`config.mk`:
```
export PLATFORM = ihp-sg13g2
export DESIGN_NAME = poly_eval_engine
export DESIGN_NICKNAME = d
export VERILOG_FILES = /design/src/rtl/poly_eval_engine.sv
export SDC_FILE = /design/constraint.sdc
export NUM_CORES = 1
export LEC_CHECK = 0
export ABC_AREA = 0
export BUFFER_PORTS_ARGS = -buffer_cell sg13g2_buf_2
export CORE_MARGIN = 20
export CORE_UTILIZATION = 55
export CTS_CLUSTER_DIAMETER = 120
export DETAILED_ROUTE_END_ITERATION = 10
export GPL_ROUTABILITY_DRIVEN = 0
export GPL_TIMING_DRIVEN = 0
export MAX_ROUTING_LAYER = Metal4
export PLACE_DENSITY_LB_ADDON = 0.25
export SKIP_CTS_REPAIR_TIMING = 1
export SYNTH_ARGS = -nofsm -noshare
export SYNTH_HDL_FRONTEND = slang
export SYNTH_SLANG_ARGS = --single-unit
```
`constraint.sdc`:
```
create_clock -name clock -period 6.7 [get_ports clock]
set_input_delay 1.675 -clock clock [delete_from_list [all_inputs] [get_ports clock]]
set_output_delay 1.675 -clock clock [all_outputs]
set_load 0.01 [all_outputs]
```
`src/rtl/poly_eval_engine.sv`:
```
// Horner-method polynomial evaluator fed by FWFT instruction/data FIFOs, producing a
// result word and a status word per instruction, with wrap or saturate overflow handling.
module poly_eval_engine #(
    parameter int unsigned DATA_WIDTH   = 16,
    parameter int unsigned DEGREE_WIDTH = 4,
    parameter int unsigned MAX_DEGREE   = 15,
    parameter int unsigned SATURATE     = 0
) (
    input  logic                      clock,
    input  logic                      reset,
    input  logic [DEGREE_WIDTH+3:0]   instruction,
    input  logic                      empty_instruction,
    output logic                      read_enable_instruction,
    input  logic [DATA_WIDTH-1:0]     data,
    input  logic                      empty_data,
    output logic                      read_enable_data,
    output logic [DATA_WIDTH-1:0]     result,
    input  logic                      full_result,
    output logic                      write_enable_result,
    output logic [3:0]                status,
    input  logic                      full_status,
    output logic                      write_enable_status,
    output logic                      busy
);
    localparam int unsigned DW = DATA_WIDTH;
    localparam int unsigned WW = 2 * DATA_WIDTH + 1;
    localparam int unsigned CW = DEGREE_WIDTH + 1;
    localparam logic [DEGREE_WIDTH-1:0] MAX_DEG = DEGREE_WIDTH'(MAX_DEGREE);

    typedef enum logic [1:0] {IDLE, LOAD_X, ACCUM, WRITE} state_t;

    state_t          state_q, state_d;
    logic [DW-1:0]   acc_q, acc_d;
    logic [DW-1:0]   x_q, x_d;
    logic [DW-1:0]   result_q, result_d;
    logic [CW-1:0]   count_q, count_d;
    logic            ovf_q, ovf_d;
    logic            eval_q, eval_d;
    logic [3:0]      err_q, err_d;
    logic [3:0]      status_q, status_d;

    logic [3:0]              opcode;
    logic [DEGREE_WIDTH-1:0] degree;
    logic [WW-1:0]           acc_w, x_w, d_w, sum_w;
    logic [WW-DW:0]          upper;
    logic                    step_ovf;
    logic [DW-1:0]           sat_val, step_val;

    assign opcode = instruction[DEGREE_WIDTH+3 -: 4];
    assign degree = instruction[DEGREE_WIDTH-1:0];
    assign busy   = (state_q != IDLE);
    assign result = result_d;
    assign status = status_d;

    // Sign-extended operands make the modular WW-bit product/sum exact.
    always_comb begin
        acc_w    = {{(DW+1){acc_q[DW-1]}}, acc_q};
        x_w      = {{(DW+1){x_q[DW-1]}}, x_q};
        d_w      = {{(DW+1){data[DW-1]}}, data};
        sum_w    = acc_w * x_w + d_w;
        upper    = sum_w[WW-1:DW-1];
        step_ovf = (|upper) && !(&upper);
        sat_val  = sum_w[WW-1] ? {1'b1, {(DW-1){1'b0}}} : {1'b0, {(DW-1){1'b1}}};
        step_val = (SATURATE != 0 && step_ovf) ? sat_val : sum_w[DW-1:0];
    end

    always_comb begin
        state_d  = state_q;
        acc_d    = acc_q;
        x_d      = x_q;
        count_d  = count_q;
        ovf_d    = ovf_q;
        eval_d   = eval_q;
        err_d    = err_q;
        result_d = result_q;
        status_d = status_q;
        read_enable_instruction = 1'b0;
        read_enable_data        = 1'b0;
        write_enable_result     = 1'b0;
        write_enable_status     = 1'b0;
        if (!reset) begin
            case (state_q)
                IDLE: begin
                    if (!empty_instruction) begin
                        read_enable_instruction = 1'b1;
                        count_d = {1'b0, degree};
                        eval_d  = 1'b0;
                        state_d = WRITE;
                        if (opcode == 4'h0) begin
                            if (degree > MAX_DEG) begin
                                err_d = 4'b1001;
                            end else begin
                                eval_d  = 1'b1;
                                state_d = LOAD_X;
                            end
                        end else if (opcode == 4'h1) begin
                            err_d = 4'b0001;
                        end else begin
                            err_d = 4'b0101;
                        end
                    end
                end
                LOAD_X: begin
                    if (!empty_data) begin
                        read_enable_data = 1'b1;
                        x_d     = data;
                        acc_d   = '0;
                        ovf_d   = 1'b0;
                        count_d = count_q + 1'b1;
                        state_d = ACCUM;
                    end
                end
                ACCUM: begin
                    if (!empty_data) begin
                        read_enable_data = 1'b1;
                        acc_d   = step_val;
                        ovf_d   = ovf_q | step_ovf;
                        count_d = count_q - 1'b1;
                        if (count_q == CW'(1)) state_d = WRITE;
                    end
                end
                WRITE: begin
                    if (!full_status && (!eval_q || !full_result)) begin
                        write_enable_status = 1'b1;
                        write_enable_result = eval_q;
                        if (eval_q) begin
                            result_d = acc_q;
                            status_d = {2'b00, ovf_q, 1'b1};
                        end else begin
                            status_d = err_q;
                        end
                        state_d = IDLE;
                    end
                end
                default: state_d = IDLE;
            endcase
        end
    end

    always_ff @(posedge clock) begin
        if (reset) begin
            state_q  <= IDLE;
            acc_q    <= '0;
            x_q      <= '0;
            count_q  <= '0;
            ovf_q    <= 1'b0;
            eval_q   <= 1'b0;
            err_q    <= '0;
            result_q <= '0;
            status_q <= '0;
        end else begin
            state_q  <= state_d;
            acc_q    <= acc_d;
            x_q      <= x_d;
            count_q  <= count_d;
            ovf_q    <= ovf_d;
            eval_q   <= eval_d;
            err_q    <= err_d;
            result_q <= result_d;
            status_q <= status_d;
        end
    end
endmodule

```
Word-level counts from Yosys, hierarchy flattened
Cells that the tools add are included.
{"block": "word_totals", "regBits": 65, "in_bits": 30, "output_inout_bits": 25, "wordCells": 87}
{"block": "classes", "add_sub_neg": 3, "mul": 1, "eq_ne": 10, "muxes": 39, "bitwise_logic": 4, "reduce_logical": 21}
{"op": "2-to-1 mux 16 bit", "count": 6}
{"op": "adder 32 x 16 -> 33 bit", "count": 1}
{"op": "multiplier 16 x 16 -> 32 bit", "count": 1}
{"op": "one-hot mux 16 bit (2 select lines)", "count": 1}
{"op": "AND reduction 18 bit", "count": 1}
{"op": "OR reduction 18 bit", "count": 1}
{"op": "2-to-1 mux 4 bit", "count": 4}
{"op": "2-to-1 mux 1 bit", "count": 15}
{"op": "2-to-1 mux 5 bit", "count": 3}
{"op": "one-hot mux 5 bit (3 select lines)", "count": 1}
{"op": "2-to-1 mux 2 bit", "count": 6}
{"op": "!= test 2 bit, second input constant", "count": 5}
{"op": "one-hot mux 2 bit (4 select lines)", "count": 1}
{"op": "AND reduction 3 bit", "count": 2}
{"op": "adder 5 x 1 -> 5 bit, second input constant", "count": 1}
{"op": "== test 5 x 1 -> 1 bit, second input constant", "count": 1}
{"op": "AND reduction 5 bit", "count": 1}
{"op": "subtractor 5 x 1 -> 5 bit, second input constant", "count": 1}
{"op": "== test 2 bit, second input constant", "count": 2}
{"op": "== test 4 x 1 -> 1 bit, second input constant", "count": 1}
{"op": "logical NOT 1 bit", "count": 4}
{"op": "logical NOT 4 bit", "count": 1}
{"op": "AND reduction 2 bit", "count": 2}
{"op": "AND reduction 4 bit", "count": 1}
{"op": "11 further kinds", "count": 15}

Depth between registers and ports, before layout
{"block": "depth", "ltp_word": 8, "ltp_mapped": 39, "ltp_nobuf": 28}

Least setup slack after synthesis
Ideal clock, no wire load.
{"block": "synth_timing", "kind": "input to register", "startpoint": "input data[10]", "endpoint": "register ovf_q", "setup_ns": 0.117, "t_arrival_ns": 5.526, "t_required_ns": 6.583, "setup_slack_ns": 1.057, "stages": 36, "n_path_buf": 8, "cell_sequence": "buf_1 and2_1 buf_1 mux2_1 xor2_1 xnor2_1 xnor2_1 and4_1 or3_1 o21ai_1 buf_1 nand3_1 a21o_1 a221oi_1 buf_2 nand2_1 nor3_1 nor4_2 a21o_2 a221oi_1 buf_4 o21ai_1 buf_4 a22oi_1 o21ai_1 a22oi_1 buf_4 or2_2 buf_8 and2_2 o21ai_1 a221oi_1 xnor2_1 nand3b_1 mux2_1 and2_1"}
{"block": "synth_between", "elab_chain_len": 7, "word_cells_on_any_way": 8, "cone_classes": "add/sub (1); mux (2); bitwise (1); reduce/logical (4)"}
{"element": "start, declared", "line_no": "14", "text": "input logic [DATA_WIDTH-1:0] data,"}
{"element": "adder 32 x 16 -> 33 bit *", "line_no": "60", "text": "sum_w = acc_w * x_w + d_w;"}
{"element": "AND reduction 18 bit", "line_no": "62", "text": "step_ovf = (|upper) && !(&upper);"}
{"element": "logical NOT 1 bit", "line_no": "62"}
{"element": "logical AND 1 bit *", "line_no": "62"}
{"element": "bitwise OR 1 bit *", "line_no": "117", "text": "ovf_d = ovf_q | step_ovf;"}
{"element": "2-to-1 mux 1 bit *", "line_no": "114", "text": "if (!empty_data) begin"}
{"element": "one-hot mux 1 bit (2 select lines) *", "line_no": "82", "text": "case (state_q)"}
{"element": "end signal, assigned", "line_no": "156", "text": "ovf_q <= ovf_d;"}
{"element": "end, declared", "line_no": "37", "text": "logic ovf_q, ovf_d;"}
Mark *: on every way between the ends. The rest lies on a longest branch, timed or not. The select of a mux whose other input is x is not followed.
A chain may end at the register's enable or synchronous reset.

Worst setup path in the final report
Ends and elaborated chain as after synthesis.

==> metrics <==
TritonCTS clock tree=done; post-synth top area share=0.1905; CP Class=in -> reg; Vias/cell=approximately 6.5; Nets=about 3200; sequential element share of the synthesized area=0.09620; share of cells above drive strength 1=0.06340; syn avg cell area=about 11 sq um; Routed wire per std cell=26.34 microns; Final period util=0.9141; Yosys top cell by area=xnor2_1; Critical Path Sink Type=flop; Top Ports=55; internal power=1.073 mW; clock-pin slew on the worst setup and hold paths=around 0.03 ns; clock share of power=0.331; Post-synth top cells=nand2_1 (462), xnor2_1 (421), o21ai_1 (290); Post-DP HPWL=between 60 and 70 mm; Setup Total Neg Slack=0 ns; gr usage total=0.1831; Synth warnings=1; Syn Inst Count=roughly 2900; area of the core=about 0.057 sq mm; total CTS buffers=17; RSZ-0062 raised after global routing=no; Max Transition Viols Final=0; Reg power frac=0.352; total grt overflow=0; die height=around 280 microns; crit-path max FO=7; status=complete, but fails checks; worst min path class=reg -> reg; Vias=roughly 20000; final hold violation count=0; Crit-path slowest cell=xnor2_1; initial antenna violation count=0; Starting Density=0.5592; largest net degree at the start of global routing=17; # DRC=0; fin crit period=roughly 6.1 ns; Max stage delay on crit path=~0.23 ns; Worst-Margin Slew=approximately 0.4 ns; die area=between 0.07 and 0.08 sq mm; register bit total from synthesis=63; Detailed Route Iter0 Violations=1798; Sw Pwr=approximately 440 uW; Synth area leaders=xnor2_1 (19%), nand2_1 (10%), dfrbpq_1 (9.6%); deepest clock path buffer count=2; TritonRoute pass-1 iters=5; tap cells=0; Clock Skew=0.005579 ns; CTS H-Tree Depth=4; Rel. slew slack=0.8398; vias in the first global route=18800; Clk Latency, worst-skew pair=0.29 ns; Final Power=between 1.5 and 2 mW; Main synth FF type=dfrbpq_1; total inserted antenna cells=0; Req. time, crit path=just under 7 ns; max-fanout violation count=1; CP arrival=approximately 6.3 ns; first-pass GRT wire length=125.8 mm; fmax=~0.16 GHz; Layout area overhead=7.679%; routed wire length=82.25 mm; num rows=63; Max rail drop VDD=1.829 mV; final setup fails=0; Cell Pwr Density=~44 mW/mm^2; Worst setup SP type=primary input; Root Driver=buf_8; Net Sw Frac=0.2924; failing checks=fanout limit; most frequent cell after synthesis=nand2_1; Die Width=~280 microns; Post-DRT Antenna Nets=0; Comb power frac=0.317; Post-Syn Area=0.03209 sq mm; Pleak=roughly 1600 nW; post-synth cell types=40; CTS sink cnt=63; maxcap violations=0; PortBufs=38
[cells by family after synthesis]
group	share of synthesized area
AO/OA/AOI/OAI	0.2079
AND/OR/NAND/NOR	0.3098
flip-flops	0.09620
multiplexers	0.01527
XOR/XNOR	0.2502
buffers and inverters	0.1205
other	0.0002262
[critical path: cells and delay by family]
| family | cells | cell delay (ns) |
|---|---|---|
| muxes | 2 | 0.35 |
| and+or+nand+nor | 12 | 1.26 |
| AOI/OAI and AO/OA | 10 | 1.31 |
| xor gates and xnor gates | 4 | 0.71 |
| buffers and inverters | 8 | 0.96 |
[flip-flops by register name, summed over array words and instances (netlist names)]
signal / cells
x_q: 16
result_q: 16
status_q: 4
err_q: 2
acc_q: 16
count_q: 5
ovf_q: 1
state_q: 2
eval_q: 1
[final timing paths]
kind | from | to | slack (ns) | depth (start not counted)
max | data[10] | ovf_q$_SDFFE_PP0P_ | 0.58 | 36
min | err_q[0]$_SDFFE_PP0P_ | err_q[0]$_SDFFE_PP0P_ | 0.29 | 2
max reg2reg | x_q[4]$_SDFFE_PP0P_ | ovf_q$_SDFFE_PP0P_ | 0.83 | 38
min reg2reg | err_q[0]$_SDFFE_PP0P_ | err_q[0]$_SDFFE_PP0P_ | 0.29 | 2
[metrics by stage]
step / setup WS [ns] / std cells / util / cell area, sq um / hold slack, ns
2_1_floorplan: 1.057 / 2941 / - / 32540 / 0.2628
3_3_place_gp: 0.3567 / 2979 / 0.5730 / 32880 / 0.2755
3_5_place_dp: 0.3091 / 3105 / 0.5889 / 33800 / 0.2872
4_1_cts: 0.5960 / 3123 / 0.6021 / 34550 / 0.2944
5_1_grt: 0.1665 / 3123 / 0.6021 / 34550 / 0.3132
6_report: 0.5753 / 3123 / 0.6021 / 34550 / 0.2912
[routing by layer]
layer	global-route usage	vias to the layer above	wire (microns)
Metal2	0.3261	9115	36950
Metal3	0.2087	1247	36360
Metal5	-	-	0
Metal4	0.007359	0	8943
Metal1	-	9954	-
[area by class of cell]
cell class                      count  area (sq um)
Clock buffer                       17         749.3
Timing Repair Buffer              164          1259
Sequential cell                    63          3086
Clock inverter                      1         5.443
Inverter                           94         513.5
Tie cell                           63         457.2
Fill cell                        3325         22830
Buffer                            288          3351
Multi-Input combinational cell   2433         25130
[layout by cell type, fill, tap and decap left out, types with 4 or more instances in the layout]
master    Yosys  layout
a21o_1       68      68
a21oi_1     189     189
a221oi_1     35      35
a22oi_1      81      81
and2_1       84      84
and3_1       11      11
and4_1       12      12
buf_1       169     295
buf_16        8      24
buf_2        39      77
buf_4        32      32
buf_8        40      41
dfrbpq_1     63      63
inv_1        93      94
mux2_1       27      27
nand2_1     462     462
nand2_2       9       9
nand2b_1     66      66
nand3_1      62      62
nand3b_1     11      11
nand4_1      48      48
nor2_1      203     203
nor2b_1      77      77
nor3_1       49      49
nor4_1        5       5
nor4_2        5       5
o21ai_1     290     290
or2_1        61      61
or3_1        12      12
or4_1         4       4
tiehi         1      63
xnor2_1     421     421
xor2_1      132     132
[power groups by stage]
stage	logic (mW)	registers (mW)	clock network [mW]
detailed placement	0.468	0.540	0
global placement	0.433	0.539	0
floorplan	0.346	0.538	0
CTS	0.470	0.535	0.503
global route	0.519	0.536	0.522
finish	0.481	0.535	0.503
Power figures use the tool's default switching activity.
